<file path="src/rtl/aes_sched_pkg.sv">
// Shared types and constants for the AES core scheduler.
// The DELAY state exists only when RAND_START_DELAY_EN is defined.
package aes_sched_pkg;
    localparam int BLK_W = 128;
    localparam int KEY_W = 256;
    localparam int ID_W  = 1;

    localparam logic [15:0] LFSR_SEED = 16'hACE1;
    // Fibonacci taps 16,14,13,11 -> bits 15,13,12,10
    localparam logic [15:0] LFSR_TAPS = 16'hB400;

`ifdef RAND_START_DELAY_EN
    typedef enum logic [2:0] {ST_IDLE, ST_DELAY, ST_LOAD, ST_RUN, ST_RESP} state_e;
`else
    typedef enum logic [2:0] {ST_IDLE, ST_LOAD, ST_RUN, ST_RESP} state_e;
`endif
endpackage

</file>
<file path="src/rtl/aes_core_scheduler_if.sv">
// Request (two ports) and tagged response channels of the scheduler.
interface aes_core_scheduler_if;
    import aes_sched_pkg::*;

    logic               req0_valid, req1_valid;
    logic               req0_ready, req1_ready;
    logic [BLK_W-1:0]   req0_plain, req1_plain;
    logic [KEY_W-1:0]   req0_key, req1_key;
    logic               resp_valid, resp_ready;
    logic [ID_W-1:0]    resp_id;
    logic [BLK_W-1:0]   resp_cipher;
    logic               resp_fault, resp_timeout;

    modport slave (
        input  req0_valid, req1_valid, req0_plain, req1_plain, req0_key, req1_key, resp_ready,
        output req0_ready, req1_ready, resp_valid, resp_id, resp_cipher, resp_fault, resp_timeout
    );
    modport master (
        output req0_valid, req1_valid, req0_plain, req1_plain, req0_key, req1_key, resp_ready,
        input  req0_ready, req1_ready, resp_valid, resp_id, resp_cipher, resp_fault, resp_timeout
    );
endinterface

</file>
<file path="src/rtl/aes_sched_rr_arb.sv">
// Two-way round-robin grant; the last-grant pointer moves only on a handshake.
module aes_sched_rr_arb
    import aes_sched_pkg::*;
(
    input  logic            Clk,
    input  logic            Reset,
    input  logic [1:0]      valid,
    input  logic            advance,
    output logic [ID_W-1:0] gnt_id
);
    logic [ID_W-1:0] last_q, last_d;

    always_comb begin
        gnt_id = '0;
        if (valid == 2'b11)
            gnt_id = ~last_q;
        else if (valid[1])
            gnt_id = ID_W'(1);
        last_d = advance ? gnt_id : last_q;
    end

    // "last granted = 1" out of reset so requester 0 wins the first tie
    always_ff @(posedge Clk) begin
        if (Reset) last_q <= ID_W'(1);
        else       last_q <= last_d;
    end
endmodule

</file>
<file path="src/rtl/aes_core_scheduler.sv">
// Shares one dual-rail AES-256 core between two requesters, checks rail complementarity.
// Optional start jitter via LFSR-driven DELAY state when RAND_START_DELAY_EN is defined.
module aes_core_scheduler
    import aes_sched_pkg::*;
#(
    parameter int LOAD_CYCLES    = 2,
    parameter int TIMEOUT_CYCLES = 4096,
    parameter int FCNT_W         = 16
) (
    input  logic                Clk,
    input  logic                Reset,
    aes_core_scheduler_if.slave bus,
    output logic                core_Reset,
    output logic [BLK_W-1:0]    core_Plain_T,
    output logic [KEY_W-1:0]    core_Key_T,
    input  logic [BLK_W-1:0]    core_Cipher_T,
    input  logic [BLK_W-1:0]    core_Cipher_F,
    input  logic                core_Done,
    output logic                busy,
    output logic                trigger,
    output logic [FCNT_W-1:0]   fault_count
);
    localparam int CNT_W = ($clog2(TIMEOUT_CYCLES) > 4) ? $clog2(TIMEOUT_CYCLES) : 4;

    state_e             state_q, state_d;
    logic [CNT_W-1:0]   cnt_q, cnt_d;
    logic [BLK_W-1:0]   plain_q, plain_d;
    logic [KEY_W-1:0]   key_q, key_d;
    logic [ID_W-1:0]    id_q, id_d;
    logic [ID_W-1:0]    resp_id_q, resp_id_d;
    logic [BLK_W-1:0]   resp_cipher_q, resp_cipher_d;
    logic               resp_fault_q, resp_fault_d;
    logic               resp_timeout_q, resp_timeout_d;
    logic [FCNT_W-1:0]  fcnt_q, fcnt_d;
    logic [ID_W-1:0]    gnt_id;
    logic               hs;

`ifdef RAND_START_DELAY_EN
    logic [15:0] lfsr_q, lfsr_d;
    assign lfsr_d = {lfsr_q[14:0], ^(lfsr_q & LFSR_TAPS)};
`endif

    assign hs = (state_q == ST_IDLE) && (bus.req0_valid || bus.req1_valid);

    aes_sched_rr_arb u_arb (
        .Clk     (Clk),
        .Reset   (Reset),
        .valid   ({bus.req1_valid, bus.req0_valid}),
        .advance (hs),
        .gnt_id  (gnt_id)
    );

    assign bus.req0_ready   = hs && (gnt_id == '0);
    assign bus.req1_ready   = hs && (gnt_id == ID_W'(1));
    assign bus.resp_valid   = (state_q == ST_RESP);
    assign bus.resp_id      = resp_id_q;
    assign bus.resp_cipher  = resp_cipher_q;
    assign bus.resp_fault   = resp_fault_q;
    assign bus.resp_timeout = resp_timeout_q;
    assign core_Reset       = (state_q != ST_RUN);
    assign trigger          = (state_q == ST_RUN);
    assign busy             = (state_q != ST_IDLE);
    assign core_Plain_T     = plain_q;
    assign core_Key_T       = key_q;
    assign fault_count      = fcnt_q;

    always_comb begin
        state_d        = state_q;
        cnt_d          = cnt_q;
        plain_d        = plain_q;
        key_d          = key_q;
        id_d           = id_q;
        resp_id_d      = resp_id_q;
        resp_cipher_d  = resp_cipher_q;
        resp_fault_d   = resp_fault_q;
        resp_timeout_d = resp_timeout_q;
        fcnt_d         = fcnt_q;
        case (state_q)
            ST_IDLE: if (hs) begin
                plain_d = (gnt_id == ID_W'(1)) ? bus.req1_plain : bus.req0_plain;
                key_d   = (gnt_id == ID_W'(1)) ? bus.req1_key   : bus.req0_key;
                id_d    = gnt_id;
                cnt_d   = '0;
                state_d = ST_LOAD;
`ifdef RAND_START_DELAY_EN
                if (lfsr_q[3:0] != 4'd0) begin
                    cnt_d   = CNT_W'(lfsr_q[3:0]);
                    state_d = ST_DELAY;
                end
            end
            // counts down from the sampled delay; LOAD follows the last DELAY cycle
            ST_DELAY: begin
                cnt_d = cnt_q - 1'b1;
                if (cnt_q == CNT_W'(1)) begin
                    cnt_d   = '0;
                    state_d = ST_LOAD;
                end
`endif
            end
            ST_LOAD: begin
                cnt_d = cnt_q + 1'b1;
                if (cnt_q == CNT_W'(LOAD_CYCLES - 1)) begin
                    cnt_d   = '0;
                    state_d = ST_RUN;
                end
            end
            // Done is checked before the timeout so a Done in the last cycle still wins
            ST_RUN: begin
                cnt_d = cnt_q + 1'b1;
                if (core_Done) begin
                    resp_id_d      = id_q;
                    resp_timeout_d = 1'b0;
                    if (core_Cipher_F == ~core_Cipher_T) begin
                        resp_cipher_d = core_Cipher_T;
                        resp_fault_d  = 1'b0;
                    end else begin
                        resp_cipher_d = '0;
                        resp_fault_d  = 1'b1;
                        if (fcnt_q != '1) fcnt_d = fcnt_q + 1'b1;
                    end
                    state_d = ST_RESP;
                end else if (cnt_q == CNT_W'(TIMEOUT_CYCLES - 1)) begin
                    resp_id_d      = id_q;
                    resp_cipher_d  = '0;
                    resp_fault_d   = 1'b0;
                    resp_timeout_d = 1'b1;
                    state_d        = ST_RESP;
                end
            end
            ST_RESP: if (bus.resp_ready) begin
                cnt_d   = '0;
                state_d = ST_IDLE;
            end
            default: state_d = ST_IDLE;
        endcase
    end

    always_ff @(posedge Clk) begin
        if (Reset) begin
            state_q        <= ST_IDLE;
            cnt_q          <= '0;
            plain_q        <= '0;
            key_q          <= '0;
            id_q           <= '0;
            resp_id_q      <= '0;
            resp_cipher_q  <= '0;
            resp_fault_q   <= 1'b0;
            resp_timeout_q <= 1'b0;
            fcnt_q         <= '0;
        end else begin
            state_q        <= state_d;
            cnt_q          <= cnt_d;
            plain_q        <= plain_d;
            key_q          <= key_d;
            id_q           <= id_d;
            resp_id_q      <= resp_id_d;
            resp_cipher_q  <= resp_cipher_d;
            resp_fault_q   <= resp_fault_d;
            resp_timeout_q <= resp_timeout_d;
            fcnt_q         <= fcnt_d;
        end
    end

`ifdef RAND_START_DELAY_EN
    always_ff @(posedge Clk) begin
        if (Reset) lfsr_q <= LFSR_SEED;
        else       lfsr_q <= lfsr_d;
    end
`endif
endmodule

</file>
<file path="src/flat_wrapper.sv">
// flat-port wrapper written by rule: the top's interface ports become plain ports
module aes_core_scheduler_flat import aes_sched_pkg::*;
#(
    parameter int LOAD_CYCLES    = 2,
    parameter int TIMEOUT_CYCLES = 4096,
    parameter int FCNT_W         = 16
)
  (Clk, Reset, core_Reset, core_Plain_T, core_Key_T, core_Cipher_T, core_Cipher_F, core_Done, busy, trigger, fault_count, bus_req0_valid, bus_req1_valid, bus_req0_plain, bus_req1_plain, bus_req0_key, bus_req1_key, bus_resp_ready, bus_req0_ready, bus_req1_ready, bus_resp_valid, bus_resp_id, bus_resp_cipher, bus_resp_fault, bus_resp_timeout);
  aes_core_scheduler_if bus_i ();
  input  logic Clk;
  input  logic Reset;
  output logic core_Reset;
  output logic [BLK_W-1:0] core_Plain_T;
  output logic [KEY_W-1:0] core_Key_T;
  input  logic [BLK_W-1:0] core_Cipher_T;
  input  logic [BLK_W-1:0] core_Cipher_F;
  input  logic core_Done;
  output logic busy;
  output logic trigger;
  output logic [FCNT_W-1:0] fault_count;
  input wire logic [$bits(bus_i.req0_valid)-1:0] bus_req0_valid;
  input wire logic [$bits(bus_i.req1_valid)-1:0] bus_req1_valid;
  input wire logic [$bits(bus_i.req0_plain)-1:0] bus_req0_plain;
  input wire logic [$bits(bus_i.req1_plain)-1:0] bus_req1_plain;
  input wire logic [$bits(bus_i.req0_key)-1:0] bus_req0_key;
  input wire logic [$bits(bus_i.req1_key)-1:0] bus_req1_key;
  input wire logic [$bits(bus_i.resp_ready)-1:0] bus_resp_ready;
  output wire logic [$bits(bus_i.req0_ready)-1:0] bus_req0_ready;
  output wire logic [$bits(bus_i.req1_ready)-1:0] bus_req1_ready;
  output wire logic [$bits(bus_i.resp_valid)-1:0] bus_resp_valid;
  output wire logic [$bits(bus_i.resp_id)-1:0] bus_resp_id;
  output wire logic [$bits(bus_i.resp_cipher)-1:0] bus_resp_cipher;
  output wire logic [$bits(bus_i.resp_fault)-1:0] bus_resp_fault;
  output wire logic [$bits(bus_i.resp_timeout)-1:0] bus_resp_timeout;
  assign bus_i.req0_valid = bus_req0_valid;
  assign bus_i.req1_valid = bus_req1_valid;
  assign bus_i.req0_plain = bus_req0_plain;
  assign bus_i.req1_plain = bus_req1_plain;
  assign bus_i.req0_key = bus_req0_key;
  assign bus_i.req1_key = bus_req1_key;
  assign bus_i.resp_ready = bus_resp_ready;
  assign bus_req0_ready = bus_i.req0_ready;
  assign bus_req1_ready = bus_i.req1_ready;
  assign bus_resp_valid = bus_i.resp_valid;
  assign bus_resp_id = bus_i.resp_id;
  assign bus_resp_cipher = bus_i.resp_cipher;
  assign bus_resp_fault = bus_i.resp_fault;
  assign bus_resp_timeout = bus_i.resp_timeout;
  aes_core_scheduler #(.LOAD_CYCLES(LOAD_CYCLES), .TIMEOUT_CYCLES(TIMEOUT_CYCLES), .FCNT_W(FCNT_W)) u_core (.Clk(Clk), .Reset(Reset), .bus(bus_i), .core_Reset(core_Reset), .core_Plain_T(core_Plain_T), .core_Key_T(core_Key_T), .core_Cipher_T(core_Cipher_T), .core_Cipher_F(core_Cipher_F), .core_Done(core_Done), .busy(busy), .trigger(trigger), .fault_count(fault_count));
endmodule
</file>
<file path="config.mk">
export PLATFORM = ihp-sg13g2
export DESIGN_NAME = aes_core_scheduler_flat
export DESIGN_NICKNAME = d
export VERILOG_FILES = /design/src/rtl/aes_sched_pkg.sv /design/src/rtl/aes_core_scheduler_if.sv /design/src/rtl/aes_sched_rr_arb.sv /design/src/rtl/aes_core_scheduler.sv /design/src/flat_wrapper.sv
export SDC_FILE = /design/constraint.sdc
export NUM_CORES = 1
export LEC_CHECK = 0
export BUFFER_PORTS_ARGS = -buffer_cell sg13g2_buf_2
export CAP_MARGIN = 20
export CORE_AREA = 22 22 508 511
export DETAILED_ROUTE_END_ITERATION = 8
export DIE_AREA = 0 0 530 533
export PLACE_DENSITY = 0.52
export SYNTH_ARGS = -nofsm -noshare
export SYNTH_HDL_FRONTEND = slang
export SYNTH_SLANG_ARGS = --single-unit
</file>
<file path="constraint.sdc">
create_clock -name Clk -period 2.17 [get_ports Clk]
set_clock_uncertainty 0.05 [all_clocks]
set_input_delay 0.217 -clock Clk [delete_from_list [all_inputs] [get_ports Clk]]
set_output_delay 0.217 -clock Clk [all_outputs]
set_load 0.005 [all_outputs]
</file>
## After elaboration in Yosys (flattened, before gate mapping)

Index checks and enable logic that the tools add are counted.

- Flip-flop bits (word level): 548
- Memory bits (read-only): 0
- Bits in latches: 0
- RAM bits: 0
- Memories kept: 0
- Bits of input ports: 1030
- Output and inout port bits: 537

- Bitwise operators: 4
- Multipliers: 0
- Shift operators: 0
- Mux-type cells: 24
- Equality and inequality tests: 13
- Reductions and logical operators: 13
- Div/mod/pow operators: 0
- Magnitude comparators: 0
- $add $sub $neg: 2

Operators by type and width:

| kind | number |
|---|---|
| 2-to-1 mux 128 bit | 4 |
| 2-to-1 mux 256 bit | 1 |
| == test 128 bit | 1 |
| NOT 128 bit | 1 |
| case mux 12 bit (4 select lines) | 1 |
| 2-to-1 mux 12 bit | 3 |
| adder 16 x 1 -> 16 bit, second input constant | 1 |
| inequality test 16 bit, second input constant | 1 |
| 2-to-1 mux 3 bit | 5 |
| adder 12 x 1 -> 12 bit, second input constant | 1 |
| == test 12 x 1 -> 1 bit, second input constant | 1 |
| == test 12 bit, second input constant | 1 |
| case mux 3 bit (4 select lines) | 1 |
| 2-to-1 mux 1 bit | 9 |
| AND reduction 4 bit | 2 |
| == test 3 x 2 -> 1 bit, second input constant | 2 |
| inequality test 2 x 1 -> 1 bit, second input constant | 2 |
| AND reduction 2 bit | 2 |
| nonzero test 4 bit | 1 |
| == test 3 x 1 -> 1 bit, second input constant | 1 |
| logical AND 1 bit | 3 |
| logical NOT 3 bit | 1 |
| inequality test 3 x 1 -> 1 bit, second input constant | 1 |
| inequality test 3 x 2 -> 1 bit, second input constant | 1 |
| 7 further kinds | 9 |

## Longest topological paths before layout

Gate-level depths: netlist of run 1.

- Word-level depth: 4
- Gate-level depth with buffers: 11

## By module

From an unflattened synthesis of run 1, not the netlist that was laid out.

- Cell total of the unflattened synthesis: 3019
- Area total of the unflattened synthesis: 52408.1 sq um

Modules (own cells, without submodules):

| module | area an instance (sq um) | cells an instance | times used | seq. area each (sq um) |
|---|---|---|---|---|
| aes_core_scheduler | 52293.8 | 3011 | 1 | 26747.9 |
| aes_sched_rr_arb | 114.3 | 8 | 1 | 49.0 |

## Least setup slack after synthesis of run 1

Ideal clock, no wire load.

- Kind: in2reg
- Start point: input core_Cipher_F[122]
- End point: register u_core.resp_cipher_q[0] (netlist: u_core.bus.resp_cipher[0])
- Library setup time: 116 ps
- Slack: 488 ps
- Arrival: 1516 ps
- Buffers on the path: 4
- Stages on the path: 11
- Data required time: 2004 ps
- Cells stage by stage: xor2_1 > nand4_1 > nor4_2 > nand4_1 > nor4_2 > buf_8 > and3_2 > buf_8 > buf_16 > buf_16 > a21o_1

- Longest elaborated chain between the ends: 3

Ends and longest elaborated chain:

| element | RTL line | RTL |
|---|---|---|
| start, declared | flat_wrapper.sv:16 | `input logic [BLK_W-1:0] core_Cipher_F;` |
| == test 128 bit | aes_core_scheduler.sv:113 | `if (core_Cipher_F == ~core_Cipher_T) begin` |
| 2-to-1 mux 128 bit | aes_core_scheduler.sv:113 |  |
| 2-to-1 mux 128 bit | aes_core_scheduler.sv:110 | `if (core_Done) begin` |
| end signal, assigned | aes_core_scheduler.sv:157 | `resp_cipher_q <= resp_cipher_d;` |
| end, declared | aes_core_scheduler.sv:31 | `logic [BLK_W-1:0] resp_cipher_q, resp_cipher_d;` |

Every way passes these cells.
A chain may end at the register's enable or synchronous reset.

## Worst setup path in the final report of run 1

- Start point: input core_Cipher_T[97]
- End point: register u_core.resp_cipher_q[29] (netlist: u_core.bus.resp_cipher[29])

- Longest elaborated chain between the ends: 4

Ends and longest elaborated chain:

| element | RTL line | RTL |
|---|---|---|
| start, declared | flat_wrapper.sv:15 | `input logic [BLK_W-1:0] core_Cipher_T;` |
| NOT 128 bit | aes_core_scheduler.sv:113 |  |
| == test 128 bit | aes_core_scheduler.sv:113 |  |
| 2-to-1 mux 128 bit | aes_core_scheduler.sv:113 |  |
| 2-to-1 mux 128 bit | aes_core_scheduler.sv:110 |  |

Every way passes these cells.

==> reports/results.txt, run 1 <==
Starting Density - 0.198
GRT Residual Overflow - 0
CTS Root Cell - buf_16
Max clock buf depth - 3
Metal2 usage - 0.277
Failing checks - max-fanout violations, negative setup slack
Syn Area/Cell - 18.0 um^2
CTS Sinks - 547
Number of distinct library cells after synthesis - 36
Post-synth top area cell - dfrbpq_1
Io pins - 1567
TritonCTS Buffers - 86
Slew HR - 0.868
Gr usage total - 0.129
Iter 0 DRT Violations - 3296
Maximum clock frequency - 429 MHz
Max-slew violation count - 0
Ranking of synthesized cells by area - dfrbpq_1, a22oi_1, a21oi_1
Peak VDD IR - 22400 uV
Clock latency at the later pin of the worst-skew pair - 370 ps
Measured slew at the worst slew-check pin - 331 ps
Worst Hold Margin - 127 ps
Crit path max fanout - 8
Final cycle utilization of the critical path - 1.08
Worst Hold Endpoint - u_core.core_Key_T[175]
Path depth of the worst reg2reg path - 9
Yosys top cell area share - 0.572
Pre-CTS WS - -178 ps
Static leakage - 10200 nW
Die area - 282000 um^2
Synth warnings - 1
TritonCTS clock tree - done
Final ANT Viol Nets - 0
Via density - 5.87
CP startpoint kind - primary input
Global-route wire length before repair - 373 mm
GR peak layer - Metal2
Register area - 26800 um^2
Metal3 WL post-DR - 144 mm
Die width - 530 um
Arr. time, crit path - 2540 ps
Port Buf Inserts - 1566
Max_cap viols - 0
Final hold vios - 0
Register area share after synthesis - 0.572
Post-route DRC - 0
Metal4 WL - 22.1 mm
Clk slew on worst S/H paths - 20 ps
Critical path type - primary input to flop
Util after Layout - 0.358
Routability congestion estimate - 0.713
GR Util Metal3 - 0.225
CP Capture Type - flop
Metal2 Wirelength - 129 mm
# rows - 129
H-tree lvl count - 4
DRT Pass-1 Iters - 5
FILL cells - 15156
Area growth from synthesis to layout - 81.0%
Die height - 533 um
Post-synthesis cell count - 2598
DR WL/cell - 50.6 um
Min-Delay Path Depth - 3
Antenna violations before repair - 41
Largest net degree at the start of global routing - 17
Core area - 237000 um^2
# setup viols final - 118
Share of cells above drive strength 1 - 0.307
Hold Path Origin - bus_req1_key[175]
Status - finished, violations left
Pwr/cell area - 382 nW/um^2
Tapcells - 0
Reg2reg start - u_core.u_arb.last_q
Metal4 GRT Util - 0.0177
Worst reg-to-reg setup slack - 170 ps
Post-detail-place hpwl - 253 mm
Drt total wl - 296 mm
Vias in the first global route - 33937
Via count - 34293
RR Endpoint - u_core.core_Plain_T[24]
Final Net Count - 6852
Synth Flop Type - dfrbpq_1
Final setup margin - -164 ps
Area occupied by multi-input gates - 17500 um^2
CP required - 2380 ps
Hold Path Class - primary input to flop
Max-fanout violation count - 2
Yosys reg bits - 547
Min Tclk post-route - 2330 ps
Pwr Total - 32.4 mW
Cell Area, Synth - 46900 um^2
-- metrics by stage --
step / cells / TNS [ps] / cell area, um^2
3_5_place_dp: 4845 / -15740 / 65700
5_1_grt: 5834 / -190 / 84800
6_report: 5843 / -8270 / 84800
4_1_cts: 5778 / 0 / 83700
3_3_place_gp: 4845 / -15060 / 65700
2_1_floorplan: 3144 / 0 / 50800
-- where the power goes --
group / internal [mW] / switching [mW] / total (mW)
logic: 3.30 / 3.55 / 6.85
registers: 15.0 / 0.477 / 15.5
clock network: 6.50 / 3.54 / 10.0
total: 24.8 / 7.57 / 32.4
-- cell usage in the layout (no fill, tap or decap), types with 66 or more instances in the layout --
cell,instances
buf_1,260
tiehi,547
buf_16,99
dlygate4sd3_1,886
xor2_1,66
a21oi_1,406
dfrbpq_1,545
a21o_1,128
nand2_1,412
and2_1,143
buf_2,1632
a22oi_1,398
-- per-layer routing --
layer | vias up | share of wire
Metal1 | 15667 | -
Metal2 | 16667 | 0.44
Metal3 | 1828 | 0.49
Metal4 | 131 | 0.075
Metal5 | - | 0.0031
-- worst max-delay path: stages --
cell and delay, ps:
dlygate4sd3_1 370, buf_2 130, xor2_1 130, nand4_1 250
nor4_2 150, nand4_1 160, buf_2 130, nor4_2 240
and3_2 280, buf_1 120, buf_2 140, buf_8 110
a21o_1 100
-- synthesized netlist by cell type (3+ instances only) --
| master | number |
|---|---|
| nor3_1 | 6 |
| nand4_1 | 28 |
| buf_16 | 12 |
| and2_1 | 144 |
| inv_1 | 18 |
| a22oi_1 | 398 |
| or3_1 | 9 |
| or4_1 | 3 |
| nand2_1 | 419 |
| nor4_1 | 20 |
| buf_8 | 19 |
| buf_1 | 168 |
| nor4_2 | 5 |
| nor2_1 | 44 |
| xor2_1 | 66 |
| a21o_1 | 128 |
| mux2_1 | 7 |
| o21ai_1 | 26 |
| xnor2_1 | 10 |
| nor2b_1 | 9 |
| a21oi_1 | 406 |
| nand3_1 | 26 |
| buf_2 | 24 |
| or2_1 | 34 |
| dfrbpq_1 | 547 |
| and4_1 | 5 |
| buf_4 | 3 |
| nand2b_1 | 3 |
-- state kept, by name (all words and copies together) (netlist names) --
signal and flops:
u_core.fault_count 16, u_core.state_q 2, u_core.bus.resp_cipher 128, u_core.u_arb.last_q 1, u_core.bus.resp_id 1, u_core.core_Key_T 256
u_core.bus.resp_fault 1, u_core.bus.resp_timeout 1, u_core.id_q 1, u_core.cnt_q 12, u_core.core_Plain_T 128
-- cells by family after synthesis --
family	after synthesis	share of synthesized area
compound gates	961	0.212
xor+xnor	76	0.0236
buf+inv	244	0.0549
flops	547	0.572
mux	7	0.00271
other cells	1	0.000155
simple gates	762	0.135
-- layout make-up --
class                   instances  share of cell area
diodes                         10            0.000642
inverters                      18             0.00116
multi-input cells            1806               0.207
clock inverters                 2            0.000193
clock buffers                  97              0.0519
flip-flops and latches        547               0.316
tie cells                     547              0.0468
repair buffers               2816               0.376
-- timing repair --
action,4_1_cts,5_1_grt
setup buffers,0,3
setup endpoints to repair,0,219
hold endpoints to repair,466,52
resized for setup,0,61
hold buffers,834,52
-- worst max path at each step --
stage / cells after the start / from / to
6_report: 13 / core_Cipher_T[97] / u_core.bus.resp_cipher[29]
5_1_grt: 13 / core_Cipher_T[38] / u_core.bus.resp_cipher[84]
4_1_cts: 10 / u_core.state_q[1] / u_core.core_Key_T[73]
3_5_place_dp: 11 / core_Cipher_T[55] / u_core.bus.resp_cipher[29]
3_3_place_gp: 11 / core_Cipher_T[55] / u_core.bus.resp_cipher[32]
2_1_floorplan: 11 / core_Cipher_F[122] / u_core.bus.resp_cipher[0]
(Power assumes the default switching activity.)
==> inputs of run 2 (changes only) <==
--- a/config.mk
+++ b/config.mk
@@ -7,10 +7,11 @@
 export LEC_CHECK = 0
 export BUFFER_PORTS_ARGS = -buffer_cell sg13g2_buf_2
 export CAP_MARGIN = 20
-export CORE_AREA = 22 22 508 511
+export CORE_AREA = 22 22 506 509
 export DETAILED_ROUTE_END_ITERATION = 8
-export DIE_AREA = 0 0 530 533
+export DIE_AREA = 0 0 528 531
 export PLACE_DENSITY = 0.52
 export SYNTH_ARGS = -nofsm -noshare
 export SYNTH_HDL_FRONTEND = slang
 export SYNTH_SLANG_ARGS = --single-unit
+export TNS_END_PERCENT = 20
==> run 2 against run 1 <==
Clock power about the same. Non-clock buffer count up 11. The flow still finishes with violations (max-fanout violations, negative setup slack). Sequential share of layout area about the same. Worst setup slack better by 140 ps. Cell area about the same. Core utilization up 0.44 points. Critical path depth down 1.
==> reports/results.txt, run 2 (same netlist as run 1, synthesis figures left out) <==
Status - finished, violations left
Failing checks - max-fanout violations, negative setup slack
Final instance count without filler cells - 5846
Clock latency at the later pin of the worst-skew pair - 350 ps
Crit path largest cell delay - 360 ps
Final ANT Viol Nets - 0
Via density - 5.93
RSZ-0062 raised after global routing - no
Max-slew violation count - 0
Worst reg-to-reg setup slack - 170 ps
Peak VDD IR - 11500 uV
Gr usage total - 0.132
Post-route design area - 84800 um^2
Min Tclk post-route - 2190 ps
TritonCTS clock tree - done
Routability congestion estimate - 0.728
Die width - 528 um
Post-detail-place hpwl - 254 mm
Reg2reg start - u_core.state_q[0]
Max-fanout violation count - 1
GRT Residual Overflow - 0
CTS Root Cell - buf_16
GR Util Metal3 - 0.228
Starting Density - 0.200
Pwr Total - 32.4 mW
# rows - 128
Critical path depth in cells - 12
Via count - 34694
Io pins - 1567
DR WL/cell - 50.7 um
CP top delay family - simple AND/OR/NAND/NOR gates
CP required - 2360 ps
Path depth of the worst reg2reg path - 9
Measured slew at the worst slew-check pin - 350 ps
CP Capture Type - flop
Crit path max fanout - 8
Commonest non-fill, non-tap cell in the layout - buf_2
Placed cells - 4857
CP startpoint kind - primary input
CTS Sinks - 547
Antenna violations before repair - 40
Port Buf Inserts - 1566
Final Net Count - 6863
Pwr/cell area - 382 nW/um^2
Die area - 280000 um^2
Area growth from synthesis to layout - 81.1%
# setup viols final - 28
Arr. time, crit path - 2380 ps
Max stage delay cell, worst path - dlygate4sd3_1
Post-route DRC - 0
Die height - 531 um
Final setup margin - -25.0 ps
Vias in the first global route - 34584
Metal2 usage - 0.286
Crit path buf inv count - 5
Largest register FFs - 256
Setup TNS - -217 ps
DRT Pass-1 Iters - 5
Critical Path Most Common Cell - buf_2
Maximum clock frequency - 456 MHz
Crit-path cells - dlygate4sd3_1 -> buf_2 -> xor2_1 -> nand4_1 -> nor4_2 -> nand4_1 -> nor4_2 -> buf_2 -> and3_2 -> buf_2 -> buf_2 -> a21o_1
Share of cells above drive strength 1 - 0.301
Clk slew on worst S/H paths - 30 ps
Hold Path Class - primary input to flop
RR Endpoint - u_core.core_Plain_T[100]
Largest net degree at the start of global routing - 17
Global-route wire length before repair - 377 mm
Max clock buf depth - 3
Crit path launch - core_Cipher_T[124]
H-tree lvl count - 4
Max_cap viols - 0
Metal4 GRT Util - 0.0173
Tapcells - 0
Placed cell areas - 65800 um^2
Last element of the critical path - u_core.bus.resp_cipher[122]
Iter 0 DRT Violations - 3394
Worst Hold Margin - 125 ps
Critical path type - primary input to flop
Drt total wl - 296 mm
Final hold vios - 0
Core area - 234000 um^2
TritonCTS Buffers - 86
Final cycle utilization of the critical path - 1.01
GR peak layer - Metal2
Commonest non-fill, non-tap cells in the layout - buf_2, dlygate4sd3_1, tiehi
Slew HR - 0.860
Static leakage - 10000 nW
==> run 2: layout make-up <==
type	instances	area, um^2
multi-input cells	1806	17500
diodes	2	10.9
fillers	14906	149000
repair buffers	2827	32000
flip-flops and latches	547	26800
tie cells	547	3970
inverters	18	98.0
clock inverters	2	16.3
clock buffers	97	4400
==> run 2: through the flow <==
| stage | worst slack (ps) | utilization |
|---|---|---|
| floorplan | 488 | - |
| detailed placement | -348 | 0.281 |
| CTS | 3.85 | 0.362 |
| finish | -25.0 | 0.362 |
| global placement | -223 | 0.281 |
| global route | 7.01 | 0.362 |
==> run 2: worst min path at each step <==
stage | start | endpoint | slack, ps | cells past startpoint
floorplan | u_core.cnt_q[5] | u_core.cnt_q[5] | 230 | 2
global placement | u_core.bus.resp_timeout | u_core.bus.resp_timeout | 250 | 2
detailed placement | u_core.core_Key_T[255] | u_core.core_Key_T[255] | 250 | 2
CTS | bus_resp_ready | u_core.state_q[1] | 9 | 5
global route | core_Cipher_T[101] | u_core.bus.resp_cipher[101] | 20 | 3
finish | bus_req0_key[39] | u_core.core_Key_T[39] | 120 | 3
==> run 2: routing by layer <==
metal   up-vias  wire length [um]
Metal2    16827            129000
Metal4      156             22800
Metal3     2019            143000
Metal5        -              1870
Metal1    15692                 -
==> run 2: report_power, final <==
group	internal [mW]	switching (mW)
clock	6.49	3.53
sequential	15.0	0.455
combinational	3.38	3.55
==> run 2: what timing repair did <==
item	4_1_cts	5_1_grt
setup buffers	0	3
hold buffers	889	1
endpoints found under the hold margin	509	1
resized for setup	0	34
endpoints found under the setup margin	0	235
==> run 2: worst min-delay path, delay by kind of cell <==
| family | cells | cell delay [ps] |
|---|---|---|
| simple gates | 1 | 100 |
| compound gates | 1 | 80 |
| buf+inv | 1 | 80 |
==> inputs of run 3 (changes only) <==
--- a/config.mk
+++ b/config.mk
@@ -7,11 +7,12 @@
 export LEC_CHECK = 0
 export BUFFER_PORTS_ARGS = -buffer_cell sg13g2_buf_2
 export CAP_MARGIN = 20
-export CORE_AREA = 22 22 506 509
+export CORE_AREA = 22 22 519 522
 export DETAILED_ROUTE_END_ITERATION = 8
-export DIE_AREA = 0 0 528 531
-export PLACE_DENSITY = 0.52
+export DIE_AREA = 0 0 541 544
+export PLACE_DENSITY = 0.53
 export SYNTH_ARGS = -nofsm -noshare
 export SYNTH_HDL_FRONTEND = slang
+export SYNTH_HIERARCHICAL = 1
 export SYNTH_SLANG_ARGS = --single-unit
 export TNS_END_PERCENT = 20
==> run 3 against run 2 <==
The run still ends with max-fanout violations, negative setup slack unresolved. Register-to-register slack improved by 50 ps. Clock power is essentially flat. Sequential cell count unchanged. Largest power group unchanged.
==> reports/results.txt, run 3 <==
Max clock buf depth - 3
Post-synthesis cell count - 3019
Final hold vios - 0
Main combinational cell family by area after synthesis - simple AND/OR/NAND/NOR gates
Clock latency at the later pin of the worst-skew pair - 350 ps
Peak VDD IR - 19600 uV
RR Endpoint - u_core/bus.resp_cipher[3]
Max-fanout violation count - 1
Critical path type - primary input to flop
Slew HR - 0.858
Crit path buf inv count - 6
Routability congestion estimate - 0.718
Final Net Count - 6638
Worst reg-to-reg setup slack - 220 ps
Placed cells - 5256
Core area - 248000 um^2
Cell Area, Synth - 52400 um^2
Antenna violations before repair - 19
Util after Layout - 0.323
Min Tclk post-route - 2220 ps
Pre-CTS WS - -323 ps
Post-route design area - 80200 um^2
Largest net degree at the start of global routing - 17
Commonest non-fill, non-tap cell in the layout - buf_2
Die width - 541 um
# setup viols final - 30
Crit path launch - core_Cipher_T[109]
Min-Delay Path Depth - 2
Placed cell areas - 71300 um^2
Register area share after synthesis - 0.511
Maximum clock frequency - 450 MHz
Reg2reg start - u_core/cnt_q[1]
Vias in the first global route - 32670
Synth Flop Type - dfrbpq_1
CP required - 2350 ps
Final instance count without filler cells - 5624
Worst Hold Endpoint - u_core/bus.resp_cipher[69]
Measured slew at the worst slew-check pin - 356 ps
Crit path max fanout - 7
Pwr Total - 32.4 mW
Yosys reg bits - 547
Compound-cell area share of the yosys netlist - 0.0441
Area growth from synthesis to layout - 53.0%
Crit-path cells - dlygate4sd3_1 -> buf_2 -> xor2_1 -> nand4_1 -> nor4_2 -> nand4_1 -> nor4_2 -> and3_2 -> buf_8 -> buf_1 -> buf_4 -> buf_8 -> a21o_1
Post-synthesis mux area share - 0.135
# rows - 132
TritonCTS Buffers - 86
Post-synth top area cell - dfrbpq_1
Share of cells above drive strength 1 - 0.311
Starting Density - 0.211
Final cycle utilization of the critical path - 1.02
Commonest non-fill, non-tap cells in the layout - buf_2, nor2_1, dfrbpq_1, tiehi, nor3_1
Drt total wl - 260 mm
Die area - 294000 um^2
Most common cell in the netlist - nor2_1
Final ANT Viol Nets - 0
DRT Pass-1 Iters - 6
XOR/XNOR Fraction of Synth Area - 0.0180
CP startpoint kind - primary input
DR WL/cell - 46.3 um
Failing checks - max-fanout violations, negative setup slack
Yosys top cell area share - 0.511
CTS Root Cell - buf_16
Tapcells - 0
Worst Hold Margin - 103 ps
Hold Path Class - primary input to flop
TritonCTS clock tree - done
Clk slew on worst S/H paths - 30 ps
Max_cap viols - 0
Status - finished, violations left
Post-detail-place hpwl - 230 mm
H-tree lvl count - 4
Most frequent cells after synthesis - nor2_1, dfrbpq_1, nor3_1
Via density - 5.56
Syn Area/Cell - 17.4 um^2
Max stage delay cell, worst path - dlygate4sd3_1
Port Buf Inserts - 1566
Simple-Gate Fraction of Synth Area - 0.245
Pwr/cell area - 404 nW/um^2
Via count - 31242
Largest register FFs - 256
CTS Sinks - 547
Io pins - 1567
Synth warnings - 5
Iter 0 DRT Violations - 2200
CP top delay family - simple AND/OR/NAND/NOR gates
Crit path largest cell delay - 350 ps
Number of distinct library cells after synthesis - 37
Max-slew violation count - 0
Die height - 544 um
Post-route DRC - 0
Final setup margin - -50.4 ps
Arr. time, crit path - 2400 ps
Global-route wire length before repair - 337 mm
Static leakage - 11000 nW
FILL cells - 16351
Hold Path Origin - core_Cipher_T[69]
CP Capture Type - flop
Setup TNS - -924 ps
Path depth of the worst reg2reg path - 9
Gr usage total - 0.110
Ranking of synthesized cells by area - dfrbpq_1, mux2_1, nor2_1
GRT Residual Overflow - 0
run 3: cell types whose count changed in the layout (fill, tap and decap cells not counted), moves of 8 or more:
cell / change
xor2_1: -18
nand2_1: -373
dlygate4sd3_1: -626
a21oi_1: -386
nor2_1: +771
buf_2: -13
or2_1: +17
buf_4: +9
buf_1: +8
mux2_1: +383
a22oi_1: -375
nor3_1: +387
run 3: layer usage:
layer   part of all wire  vias up  global-route usage  wire [um]
Metal1                 -    15278                   -          -
Metal2              0.43    14884               0.224     113000
Metal3              0.51      948               0.203     133000
Metal4             0.051      132              0.0138      13200
Metal5            0.0065        -             0.00160       1690
run 3: worst max path at each step:
| stage | slack (ps) | cells after the start | endpoint |
|---|---|---|---|
| after CTS | 6 | 12 | u_core/bus.resp_cipher[33] |
| after global routing | -2 | 13 | u_core/bus.resp_cipher[76] |
| after global placement | -200 | 11 | u_core/bus.resp_cipher[123] |
| after detailed placement | -320 | 12 | u_core/bus.resp_cipher[33] |
| after floorplan | 490 | 11 | u_core/bus.resp_cipher[100] |
| final | -50 | 13 | u_core/bus.resp_cipher[76] |
run 3: cells by family (layout without fill, tap and decap cells):
group	Yosys count	in the layout
xor+xnor	65	65
buf+inv	257	2312
other cells	2	552
flops	547	547
compound gates	197	197
simple gates	1561	1561
mux	390	390
run 3: timing repair:
item,4_1_cts,5_1_grt
endpoints found under the hold margin,203,0
endpoints found under the setup margin,0,28
gates resized for setup,0,11
hold buffers,261,0
setup buffers,0,3
run 3: layout make-up:
cell class / count / area, um^2 / share of cell area
inverter: 16 / 88.9 / 0.00111
multi-input combinational: 2213 / 23200 / 0.290
antenna: 5 / 27.2 / 0.000340
tie: 547 / 3970 / 0.0495
timing repair buffer: 2197 / 21700 / 0.270
sequential: 547 / 26800 / 0.334
clock inverter: 2 / 16.3 / 0.000204
clock buffer: 97 / 4400 / 0.0549
run 3: report_power, final:
group          switching, mW  total, mW  internal [mW]
Clock                   3.40       9.90           6.49
Sequential             0.496       15.8           15.3
Combinational           3.74       6.66           2.92
